`src/rtl/lfsr_gen.sv`:
```
// Purpose: Fibonacci LFSR with loadable seed, period tracking (wrap) and lockup-seed rejection.
// Latency: all outputs are registered; a load or step shows on the outputs one cycle after the edge that takes it.
// Backpressure: none; the block steps only when enable=1 and never stalls its source.
module lfsr_gen #(
    parameter int unsigned     WIDTH   = 10,
    parameter logic [WIDTH-1:0] TAPS   = 10'h240,
    parameter logic [WIDTH-1:0] SEED   = {{(WIDTH-1){1'b0}}, 1'b1},
    parameter bit              XNOR_FB = 1'b1
) (
    input  logic             clk,
    input  logic             reset,
    input  logic             enable,
    input  logic             load,
    input  logic [WIDTH-1:0] seed_in,
    output logic [WIDTH-1:0] q,
    output logic [WIDTH-1:0] step_count,
    output logic             wrap,
    output logic             lockup_err
);

    // The one state the feedback function maps onto itself: all-ones for
    // XNOR feedback, all-zeros for XOR feedback. It must never be entered.
    localparam logic [WIDTH-1:0] LOCKUP = XNOR_FB ? {WIDTH{1'b1}} : {WIDTH{1'b0}};
    localparam logic [WIDTH-1:0] ONE    = {{(WIDTH-1){1'b0}}, 1'b1};

    // Architectural state. start_q is the point the sequence is measured
    // from; it only moves on reset or load, never on a step.
    logic [WIDTH-1:0] lfsr_q,  lfsr_d;
    logic [WIDTH-1:0] start_q, start_d;
    logic [WIDTH-1:0] cnt_q,   cnt_d;
    logic             wrap_q,  wrap_d;
    logic             lock_q,  lock_d;

    // Stepping datapath, kept separate from the control decisions below.
    logic             fb;
    logic [WIDTH-1:0] lfsr_step;
    logic             seed_is_lockup;

    // Feedback bit and one-step successor of the current state.
    always_comb begin
        fb        = (^(lfsr_q & TAPS)) ^ XNOR_FB;
        lfsr_step = {lfsr_q[WIDTH-2:0], fb};
    end

    // A load of the lockup value is illegal and gets replaced by SEED.
    always_comb begin
        seed_is_lockup = (seed_in == LOCKUP);
    end

    // Next-state selection: load beats enable; idle cycles hold everything
    // and let the single-cycle pulses fall back to zero.
    always_comb begin
        lfsr_d  = lfsr_q;
        start_d = start_q;
        cnt_d   = cnt_q;
        wrap_d  = 1'b0;
        lock_d  = 1'b0;

        if (load) begin
            cnt_d = {WIDTH{1'b0}};
            if (seed_is_lockup) begin
                lfsr_d  = SEED;
                start_d = SEED;
                lock_d  = 1'b1;
            end else begin
                lfsr_d  = seed_in;
                start_d = seed_in;
            end
        end else if (enable) begin
            lfsr_d = lfsr_step;
            if (lfsr_step == start_q) begin
                // Returned to the start point: one full period has elapsed.
                cnt_d  = {WIDTH{1'b0}};
                wrap_d = 1'b1;
            end else begin
                cnt_d  = cnt_q + ONE;
            end
        end
    end

    // State register with synchronous active-low reset to SEED.
    always_ff @(posedge clk) begin
        if (!reset) begin
            lfsr_q  <= SEED;
            start_q <= SEED;
            cnt_q   <= {WIDTH{1'b0}};
            wrap_q  <= 1'b0;
            lock_q  <= 1'b0;
        end else begin
            lfsr_q  <= lfsr_d;
            start_q <= start_d;
            cnt_q   <= cnt_d;
            wrap_q  <= wrap_d;
            lock_q  <= lock_d;
        end
    end

    // Outputs come straight from flops; no input reaches an output combinationally.
    assign q          = lfsr_q;
    assign step_count = cnt_q;
    assign wrap       = wrap_q;
    assign lockup_err = lock_q;

endmodule

```
`config.mk`:
```
export PLATFORM = ihp-sg13g2
export DESIGN_NAME = lfsr_gen
export DESIGN_NICKNAME = d
export VERILOG_FILES = /design/src/rtl/lfsr_gen.sv
export SDC_FILE = /design/constraint.sdc
export NUM_CORES = 1
export LEC_CHECK = 0
export BUFFER_PORTS_ARGS = -buffer_cell sg13g2_buf_2
export CELL_PAD_IN_SITES_DETAIL_PLACEMENT = 1
export CELL_PAD_IN_SITES_GLOBAL_PLACEMENT = 2
export CORE_ASPECT_RATIO = 0.75
export CORE_MARGIN = 20
export CORE_UTILIZATION = 38
export CTS_BUF_LIST = sg13g2_buf_8
export DETAILED_ROUTE_END_ITERATION = 8
export PLACE_DENSITY = 0.8
export SLEW_MARGIN = 20
export SYNTH_ARGS = -nofsm -noshare
export SYNTH_HDL_FRONTEND = slang
export SYNTH_SLANG_ARGS = --single-unit
```
`constraint.sdc`:
```
create_clock -name clk -period 1 [get_ports clk]
set_input_delay 0.2 -clock clk [delete_from_list [all_inputs] [get_ports clk]]
set_output_delay 0.2 -clock clk [all_outputs]
set_load 0.02 [all_outputs]
```
Yosys cells after proc, flatten, opt, wreduce, memory -nomap -nowiden
Cells that the tools add are included.
{"block": "op_classes", "n_addsub": 1, "eq_ne": 2, "mux": 6, "bitwise_logic": 3, "n_reduce_logical": 5}
{"op": "10-bit 2-to-1 mux", "count": 4}
{"op": "10-bit by 1-bit adder with 10-bit output (second input constant)", "count": 1}
{"op": "10-bit equality test", "count": 1}
{"op": "10-bit equality test (second input constant)", "count": 1}
{"op": "10-bit parity", "count": 1}
{"op": "1-bit inverter", "count": 3}
{"op": "3-bit OR reduction", "count": 1}
{"op": "1-bit 2-to-1 mux", "count": 2}
{"op": "2-bit AND reduction", "count": 1}
{"op": "2-bit nonzero test", "count": 1}
{"op": "2-bit OR reduction", "count": 1}
{"block": "word_totals", "register_bits": 32, "inputBits": 14, "output_inout_bits": 22, "elab_cells": 22}

Longest topological paths before layout
Gate-level depths: netlist (run 1).
{"block": "depth", "ltp_word": 4, "depth_mapped": 5}

Worst setup path after synthesis (run 1)
No wires, ideal clock.
{"block": "synth_timing", "path_kind": "reg-to-reg", "startpoint": "reg lfsr_q[3], in the netlist q[3]", "endpoint": "reg cnt_q[0], in the netlist step_count[0]", "setup_ns": 0.131, "arrival_time_ns": 0.868, "path_slack_ns": 0.001, "path_stages_with_launch": 6, "path_buffers": 1, "period_less_slack_ns": 0.999, "path_cell_list": "dfrbpq_1 > xnor2_1 > nand4_1 > nor4_2 > buf_8 > nor3_2"}
{"block": "synth_between", "elab_chain_cells": 2}
{"element": "from (decl)", "line": "28", "rtl": "logic [WIDTH-1:0] lfsr_q, lfsr_d;"}
{"element": "from (signal assigned)", "line": "90", "rtl": "lfsr_q <= lfsr_d;"}
{"element": "10-bit equality test", "line": "71", "rtl": "if (lfsr_step == start_q) begin"}
{"element": "10-bit 2-to-1 mux", "line": "71"}
{"element": "to (signal assigned)", "line": "86", "rtl": "cnt_q <= {WIDTH{1'b0}};"}
{"element": "to (signal assigned)", "line": "92", "rtl": "cnt_q <= cnt_d;"}
{"element": "to (decl)", "line": "30", "rtl": "logic [WIDTH-1:0] cnt_q, cnt_d;"}
Every way passes these cells.
A chain may end at the register's enable or synchronous reset.

Worst setup path in the final report (run 1)
{"block": "layout_timing", "startpoint": "reg lfsr_q[6], in the netlist q[6]", "endpoint": "reg cnt_q[1], in the netlist step_count[1]"}
{"block": "layout_between", "elab_chain_cells": 4}
{"element": "10-bit parity", "line": "41", "rtl": "fb = (^(lfsr_q & TAPS)) ^ XNOR_FB;"}
{"element": "1-bit inverter (no line)"}
{"element": "10-bit equality test *", "line": "71"}
{"element": "10-bit 2-to-1 mux *", "line": "71"}
Mark *: on every way between the ends. The rest lies on a longest branch, timed or not.

==> results of run 1 <==
## critical path, cell delays in order (launching register included)
cell and delay, ns:
dfrbpq_1 0.23, xor2_1 0.18, xnor2_1 0.11, nor4_2 0.17, buf_2 0.13, buf_8 0.09, nor3_2 0.04
## routing by layer
metal   share of wire, %  GRT usage (%)  wire length, um  vias to the layer above
Metal1                 -              -                -                      806
Metal4              0.97         0.1655               72                        0
Metal3                46          10.72             3423                       15
Metal2                53          15.06             3938                      709
Metal5                 0              0                0                        -
## cells in the mapped netlist (all sizes together) (5+ instances only)
master,instances,area [um2]
inv,10,54.43
nand2,5,36.29
nor3,12,181.4
nor2,5,36.29
and2,10,90.72
xor2,6,87.09
dfrbpq,32,1568
nand4,6,65.32
xnor2,15,217.7
a21o,18,228.6
nand3,11,99.79
a21oi,10,90.72
o21ai,11,99.79
buf,10,107.0
## metrics by stage
stage / util [%] / hold slack [ns]
final: 55.87 / 0.2417
after global routing: 55.87 / 0.2286
after CTS: 55.43 / 0.2322
after detailed placement: 52.10 / 0.3345
after global placement: 52.10 / 0.3333
after floorplan: - / 0.2871
## worst paths after layout
kind,from,to,slack [ns],depth (start not counted)
setup / recovery,q[6],step_count[1],-0.07,6
hold / removal,seed_in[2],start_q[2],0.24,2
setup reg to reg,q[6],step_count[1],-0.07,6
hold reg to reg,start_q[0],start_q[0],0.34,2
## kinds of logic (layout without fill, tap and decap cells)
kind of cell              count (synthesis)  in the layout  synth area share [%]
DFF                                      32             32                 50.82
other                                     1             32                0.2353
AOI/OAI and AO/OA                        39             39                 13.59
xor gates and xnor gates                 21             21                 9.882
and+or+nand+nor                          58             58                 20.24
buffers and inverters                    20            102                 5.235
## repair_timing
item | CTS | global route
gates resized for setup | 2 | 6
setup buffers | 3 | 2
setup endpoints to repair | 10 | 11
pin swaps | 4 | 9
## final cells by class
type | count | area share, %
inverters | 10 | 1.308
repair buffers | 83 | 17.71
multi-input cells | 118 | 32.40
clock buffers | 9 | 5.102
tie cells | 32 | 5.582
flip-flops and latches | 32 | 37.90
## state kept, by name, indices dropped and copies added (netlist names)
signal,flops
lockup_err,1
q,10
start_q,10
step_count,10
wrap,1
## cell usage in the layout, fill, tap and decap left out, types with 6 or more instances in the layout
master    netlist  layout
nand4_1         6       6
buf_8           2      12
xnor2_1        15      15
buf_1           7      39
inv_1          10      10
and2_1         10      10
xor2_1          6       6
nand3_1        11      11
o21ai_1        11      11
nor3_2         10      10
a21o_1         18      18
buf_2           1      39
dfrbpq_1       32      27
a21oi_1        10      10
tiehi           1      32
## power by group through the flow
stage | Sequential (mW) | Clock, mW | Combinational (mW)
5_1_grt | 1.82 | 1.11 | 0.318
3_5_place_dp | 1.82 | 0 | 0.276
2_1_floorplan | 1.84 | 0 | 0.131
4_1_cts | 1.81 | 1.05 | 0.281
6_report | 1.81 | 1.03 | 0.286
3_3_place_gp | 1.82 | 0 | 0.268
==> impl_results.md, run 1 <==
- Die height: 118.0 um
- Std-Cell Rows: 19
- Tmin final: 1.066 ns
- Area Growth Syn to Fin: 34.88%
- Leak: about 200 nW
- Buffers on Ports: 35
- Crit. End Element: flop
- CTS Buf Count: 9
- Failing checks: negative setup slack
- Required time worst endpoint: 1.05 ns
- Nets: 300
- CTS tree: done
- GRT Total Usage: 6.341%
- Drt via density: 5.387
- Register share of total power: roughly 58%
- Relative slew slack: 91.24%
- Final Hold Fails: 0
- DRT antenna net count: 0
- Root Driver: buf_8
- Initial drt markers: 57
- Worst setup margin: -0.06576 ns
- Total chip power: 3.136 mW
- Die area: around 0.017 mm2
- Routed wire length: 7.435 mm
- Slew Limit Fails: 0
- HP Class: input pin to flop
- Synthesized area per cell: between 15 and 20 um2
- Register Area: 0.001577 mm2
- Post-Syn Area: 0.003084 mm2
- Synthesized flop and latch total: 32
- Hold Buf Count CTS: 0
- Core area: 0.007446 mm2
- Comb pwr share: 9.1%
- Fmax: 938.3 MHz
- Worst Tran Pin Value: 0.2195 ns
- Dpl cells: 270
- Design Area, Final: about 0.0042 mm2
- Drt drc: 0
- Clock-pin slew of the registers on the worst-case setup and hold paths: ~0.030 ns
- Internal: 2.570 mW
- DR vias: about 1500
- Clock Sinks: 32
- Remaining global-route overflow: 0
- Crit path max fanout: 7
- Drt pass-1 iters: 4
- Initial antenna violation count: 0
- Worst VDD drop: ~0.006 V
- Final setup violation count: 11
- First-pass GRT wire length: 11.72 mm
- Starting Density: 41.42%
- Area of the multi-input gates: 0.001348 mm2
- Max-fanout violation count: 0
- Gp weighted congestion: roughly 0.52
- Average wire per cell in the routed design: 26.18 um
- Clock Latency Late Sink: 0.17 ns
- Largest net degree at the start of global routing: 9
- Clock power frac: 33.0%
- Dpl hpwl: 5.950 mm
- Die width: around 140 um
- Vias in the first global route: about 1800
- Layout Skew: 0.001744 ns
- Synth Flop Type: dfrbpq_1
- Share of cells above drive strength 1: 24.65%
- Finished Layout Cells: approximately 280
- Worst path arrival time: 1.11 ns
- Post-place instance area: 0.003879 mm2
- Sequential area share after synthesis: 50.82%
- Tap cells: 0
- Setup Slack @ Placement: -0.08796 ns
- Synth cell types: 24
- Status: finished with violations
- Fillers: 514
- IO Count: 36
- Final worst path period share: 106.6%
- PwrDens: 753.7 mW/mm2
- H-tree Lvls: 3
- CTS max path bufs: 2
- Setup TNS: -0.4981 ns
- # Max-Cap Violations: 0
- Setup crit start kind: flop
- RSZ-0062 raised after global routing: yes
- Critical Setup Path Class: flop to flop
- Post-Syn Instances: around 170
- Antenna cells: 0
- Net Switching: 565.0 uW
- Sw Ratio: 18.02%
- Syn. warnings: 1
Power figures use the tool's default switching activity.
==> run 2, diff against run 1 <==
--- a/config.mk
+++ b/config.mk
@@ -9,7 +9,6 @@
 export CELL_PAD_IN_SITES_DETAIL_PLACEMENT = 1
 export CELL_PAD_IN_SITES_GLOBAL_PLACEMENT = 2
 export CORE_ASPECT_RATIO = 0.75
-export CORE_MARGIN = 20
 export CORE_UTILIZATION = 38
 export CTS_BUF_LIST = sg13g2_buf_8
 export DETAILED_ROUTE_END_ITERATION = 8
==> run 2 against run 1 <==
  * Combinational power down 3%
  * The flow still finishes with violations (negative setup slack)
  * Via count decreased by 2.2%
  * Utilization down 3.3 points
  * Clock power barely moved
  * Sequential power barely moved
  * Fmax is 3.3% higher
==> impl_results.md, run 2 (synthesis results as in run 1) <==
- Crit path max fanout: 8
- Drt pass-1 iters: 4
- Drt drc: 0
- Failing checks: negative setup slack
- Commonest non-fill, non-tap cell in the layout: buf_1
- Setup crit start kind: flop
- Gp weighted congestion: 0.4992
- Share of cells above drive strength 1: 22.61%
- Vias in the first global route: 1706
- Status: finished with violations
- Final Core Density: 52.59%
- Die height: 113.0 um
- Drt via density: 5.286
- Routed wire length: between 6 and 7 mm
- Std-Cell Rows: 20
- CTS max path bufs: 2
- Initial antenna violation count: 0
- IO Count: 36
- GRT Total Usage: 6.550%
- PwrDens: 755.2 mW/mm2
- Required time worst endpoint: 1.05 ns
- Core area: 0.007838 mm2
- Starting Density: 39.35%
- # Max-Cap Violations: 0
- Worst VDD drop: 0.007801 V
- Dpl hpwl: 5.663 mm
- Initial drt markers: 53
- Fmax: about 970 MHz
- Antenna cells: 0
- Area Growth Syn to Fin: 33.65%
- Area of the multi-input gates: roughly 0.0013 mm2
- CTS tree: done
- Fillers: about 550
- Die area: 0.01571 mm2
- Final setup violation count: 11
- First-pass GRT wire length: roughly 11 mm
- Setup TNS: -0.3189 ns
- CTS Buf Count: 9
- H-tree Lvls: 3
- Clock Latency Late Sink: 0.17 ns
- WHS: about 0.25 ns
- Max-fanout violation count: 0
- Commonest cells after routing, fill and taps aside: buf_1, buf_2, tiehi
- Worst setup margin: -0.03148 ns
- Final worst path period share: 103.1%
- Routed wl Metal4: 44 um
- Worst path arrival time: 1.08 ns
- DRT antenna net count: 0
- HP Class: input pin to flop
- Root Driver: buf_8
- Metal3 routed WL: 3.180 mm
- Clock Sinks: 32
- Worst Tran Pin Value: ~0.22 ns
- Slew Limit Fails: 0
- Clock-pin slew of the registers on the worst-case setup and hold paths: about 0.03 ns
- Buffers on Ports: 35
- Largest net degree at the start of global routing: 9
- Remaining global-route overflow: 0
- Tmin final: 1.031 ns
- Nets: 299
- Leak: 223.1 nW
- Crit. End Element: flop
- Critical Setup Path Class: flop to flop
- RSZ-0062 raised after global routing: yes
- Relative slew slack: 91.24%
- Hold Buf Count CTS: 0
- Die width: 139.0 um
- Tap cells: 0
- DRT Metal2 WL: roughly 3.8 mm
- Average wire per cell in the routed design: about 25 um
- DR vias: 1496
- Layout Skew: 0.001971 ns
- Register Area: between 0.0015 and 0.002 mm2
- Final Hold Fails: 0
==> run 2: cell types whose count changed in the layout (fill, tap and decap cells not counted), sizes merged <==
cell  delta
buf      -1
==> run 2: layer usage <==
| metal | up-vias | share of wire [%] | track usage (%) |
|---|---|---|---|
| Metal5 | - | 0 | 0 |
| Metal4 | 0 | 0.63 | 0.09256 |
| Metal3 | 12 | 46 | 11.02 |
| Metal2 | 678 | 54 | 15.74 |
| Metal1 | 806 | - | - |
==> run 2: final timing paths <==
| kind | from | to | slack [ns] | cells after the start |
|---|---|---|---|---|
| worst max-delay path | start_q[2] | step_count[6] | -0.03 | 5 |
| worst max register to register | start_q[2] | step_count[6] | -0.03 | 5 |
| worst min-delay path | seed_in[1] | start_q[1] | 0.25 | 2 |
| worst min register to register | step_count[9] | step_count[9] | 0.34 | 2 |
==> run 2: where the power goes <==
part	total [mW]	internal (mW)	switching, mW
registers	1.81	1.79	0.0217
logic	0.277	0.118	0.160
clock network	1.03	0.658	0.367
total	3.11	2.56	0.548
==> run 2: worst max-delay path: stages, from the launching register on <==
cell and delay (ns):
dfrbpq_2 0.19, xnor2_1 0.12, nand4_1 0.21, nor4_2 0.20, buf_8 0.15, nor3_2 0.04
==> run 2: layout make-up <==
class,count,share of cell area [%]
tie,32,5.634
sequential,32,38.12
inverter,10,1.320
clock buffer,9,5.150
timing repair buffer,82,17.08
multi-input combinational,118,32.70
==> run 2: repair_timing <==
action,CTS,global route
pin swaps,2,1
gates cloned,0,0
setup endpoints to repair,11,11
endpoints found under the hold margin,0,0
gates resized for setup,1,1
setup buffers,1,0
==> run 2: per-stage QoR <==
step	power [mW]	setup slack [ns]	std cells	area, um2
5_1_grt	3.226	-0.1574	283	4122
3_5_place_dp	2.098	-0.08885	273	3899
3_3_place_gp	2.090	-0.09066	273	3899
4_1_cts	3.133	-0.08699	283	4121
2_1_floorplan	1.973	0.001124	202	3309
6_report	3.113	-0.03148	283	4122
==> run 3, diff against run 2 <==
--- a/config.mk
+++ b/config.mk
@@ -9,11 +9,12 @@
 export CELL_PAD_IN_SITES_DETAIL_PLACEMENT = 1
 export CELL_PAD_IN_SITES_GLOBAL_PLACEMENT = 2
 export CORE_ASPECT_RATIO = 0.75
-export CORE_UTILIZATION = 38
+export CORE_UTILIZATION = 41
 export CTS_BUF_LIST = sg13g2_buf_8
 export DETAILED_ROUTE_END_ITERATION = 8
-export PLACE_DENSITY = 0.8
-export SLEW_MARGIN = 20
+export MAX_ROUTING_LAYER = Metal4
+export PLACE_DENSITY = 0.85
+export SLEW_MARGIN = 0
 export SYNTH_ARGS = -nofsm -noshare
 export SYNTH_HDL_FRONTEND = slang
 export SYNTH_SLANG_ARGS = --single-unit
==> constraint.sdc (replaced) <==
create_clock -name clk -period 1.2 [get_ports clk]
set_input_delay 0.24 -clock clk [delete_from_list [all_inputs] [get_ports clk]]
set_output_delay 0.24 -clock clk [all_outputs]
set_load 0.02 [all_outputs]
==> run 3 against run 2 <==
  * Fmax shrank 5.3%
  * The flow now finishes without violations
  * Via count shrank 8.4%
  * Worst setup slack gained 0.14 ns
  * Utilization grew 1.5 points
  * First-iteration DRC count shrank 38%
  * Combinational power shrank 29%
  * Critical endpoint is now wrap
  * Flip-flop and latch count is the same
  * Global-route usage grew 2.4 points
  * Critical path depth is the same
  * Clock-buffer cell count is the same
  * Sequential power shrank 16%
==> impl_results.md, run 3 (synthesis results as in run 1) <==
- Status: completed
- Fillers: around 500
- Slowest stage delay, CP: between 0.2 and 0.25 ns
- Area Growth Syn to Fin: 25.65%
- Commonest non-fill, non-tap cell in the layout: buf_2
- Crit path max fanout: 4
- Layout Skew: 0.003505 ns
- Starting Density: 43.02%
- Dpl hpwl: 5.197 mm
- H-tree Lvls: 3
- Worst setup margin: about 0.11 ns
- Routed wire length: 6.558 mm
- Total chip power: ~2.6 mW
- Clock-pin slew of the registers on the worst-case setup and hold paths: 0.02 ns
- Fmax: 917.9 MHz
- HP Class: input pin to flop
- Std-Cell Rows: 19
- IO Count: 36
- Max-fanout violation count: 0
- Routed wl Metal4: approximately 13 um
- Required time worst endpoint: around 1.3 ns
- Design Area, Final: 0.003876 mm2
- # Max-Cap Violations: 0
- Critical Setup Path Class: flop to flop
- Remaining global-route overflow: 0
- Final Core Density: 54.05%
- Final Hold Fails: 0
- Drt via density: 5.398
- Critical path's top delay family: simple AND/OR/NAND/NOR gates
- Crit. End Element: flop
- Buffers on Ports: 35
- Average wire per cell in the routed design: 25.82 um
- CTS max path bufs: 2
- Clock Sinks: 32
- Worst VDD drop: 0.005455 V
- Core area: 0.007171 mm2
- Antenna cells: 0
- Die width: 135.2 um
- Setup TNS: 0 ns
- Critical Path Slowest Stage Cell: nand4_1
- Leak: around 200 nW
- Cells along the critical path: xnor2_1 -> nand4_1 -> nor4_2 -> buf_2 -> and2_1
- Tap cells: 0
- Drt pass-1 iters: 3
- Slew Limit Fails: 0
- Root Driver: buf_8
- Setup Slack @ Placement: 0.02609 ns
- First-pass GRT wire length: approximately 10 mm
- Relative slew slack: 91.29%
- CTS Buf Count: 9
- Die area: 0.01488 mm2
- GRT Total Usage: 8.912%
- Final setup violation count: 0
- Gp weighted congestion: 0.5938
- Initial antenna violation count: 0
- Largest net degree at the start of global routing: 9
- Tmin final: 1.089 ns
- RSZ-0062 raised after global routing: no
- Initial drt markers: 33
- Share of cells above drive strength 1: roughly a quarter
- Hold Buf Count CTS: 0
- Vias in the first global route: 1555
- DRT Metal2 WL: 3.672 mm
- CTS tree: done
- WP buf/inv: 1
- Worst path arrival time: 1.14 ns
- Commonest cells after routing, fill and taps aside: buf_2, tiehi, dfrbpq_1
- Setup crit start kind: flop
- Metal3 routed WL: 2.872 mm
- DR vias: 1371
- Post-place instance area: 0.003652 mm2
- PwrDens: around 660 mW/mm2
- Drt drc: 0
- Clock Latency Late Sink: between 0.15 and 0.2 ns
- DRT antenna net count: 0
- Nets: 270
- Worst Tran Pin Value: about 0.22 ns
- Final worst path period share: 90.79%
- Die height: 110.1 um
-- run 3: routing by layer --
layer | vias up | GRT usage (%) | share of wire (%)
Metal1 | 749 | - | -
Metal2 | 618 | 16.06 | 56
Metal3 | 4 | 10.30 | 44
Metal4 | 0 | 0 | 0.20
Metal5 | - | - | 0
-- run 3: tightest hold or removal path: cells and delay by family --
kind	cells	cell delay, ns
AND/OR/NAND/NOR	1	0.04
AO/OA/AOI/OAI	1	0.06
buffers and inverters	1	0.07
-- run 3: metrics by stage --
stage,hold slack (ns),cells
after global placement,0.3300,245
after floorplan,0.3168,202
after global routing,0.2692,254
final,0.2736,254
after detailed placement,0.3330,245
after CTS,0.2644,254
-- run 3: final cells by class --
cell class | count | area (um2) | area share [%]
inverter | 10 | 54.43 | 1.404
multi-input combinational | 118 | 1348 | 34.78
tie | 32 | 232.2 | 5.993
clock buffer | 9 | 212.3 | 5.478
sequential | 32 | 1571 | 40.54
timing repair buffer | 53 | 457.2 | 11.80
-- run 3: report_power, final --
part           switching [mW]  internal (mW)  total, mW
clock                   0.301          0.549      0.850
combinational           0.116         0.0798      0.196
sequential             0.0278           1.49       1.52
-- run 3: repair_timing --
| item | CTS | global route |
|---|---|---|
| setup buffers | 0 | 0 |
| gates resized for setup | 0 | 4 |
| endpoints found under the setup margin | 0 | 11 |
-- run 3: final timing paths --
path                               startpoint             to  slack (ns)  depth (start not counted)
worst max register to register           q[1]           wrap        0.11                          5
worst max-delay path                     q[1]           wrap        0.11                          5
worst min-delay path               seed_in[3]           q[3]        0.27                          3
worst min register to register  step_count[9]  step_count[9]        0.34                          2
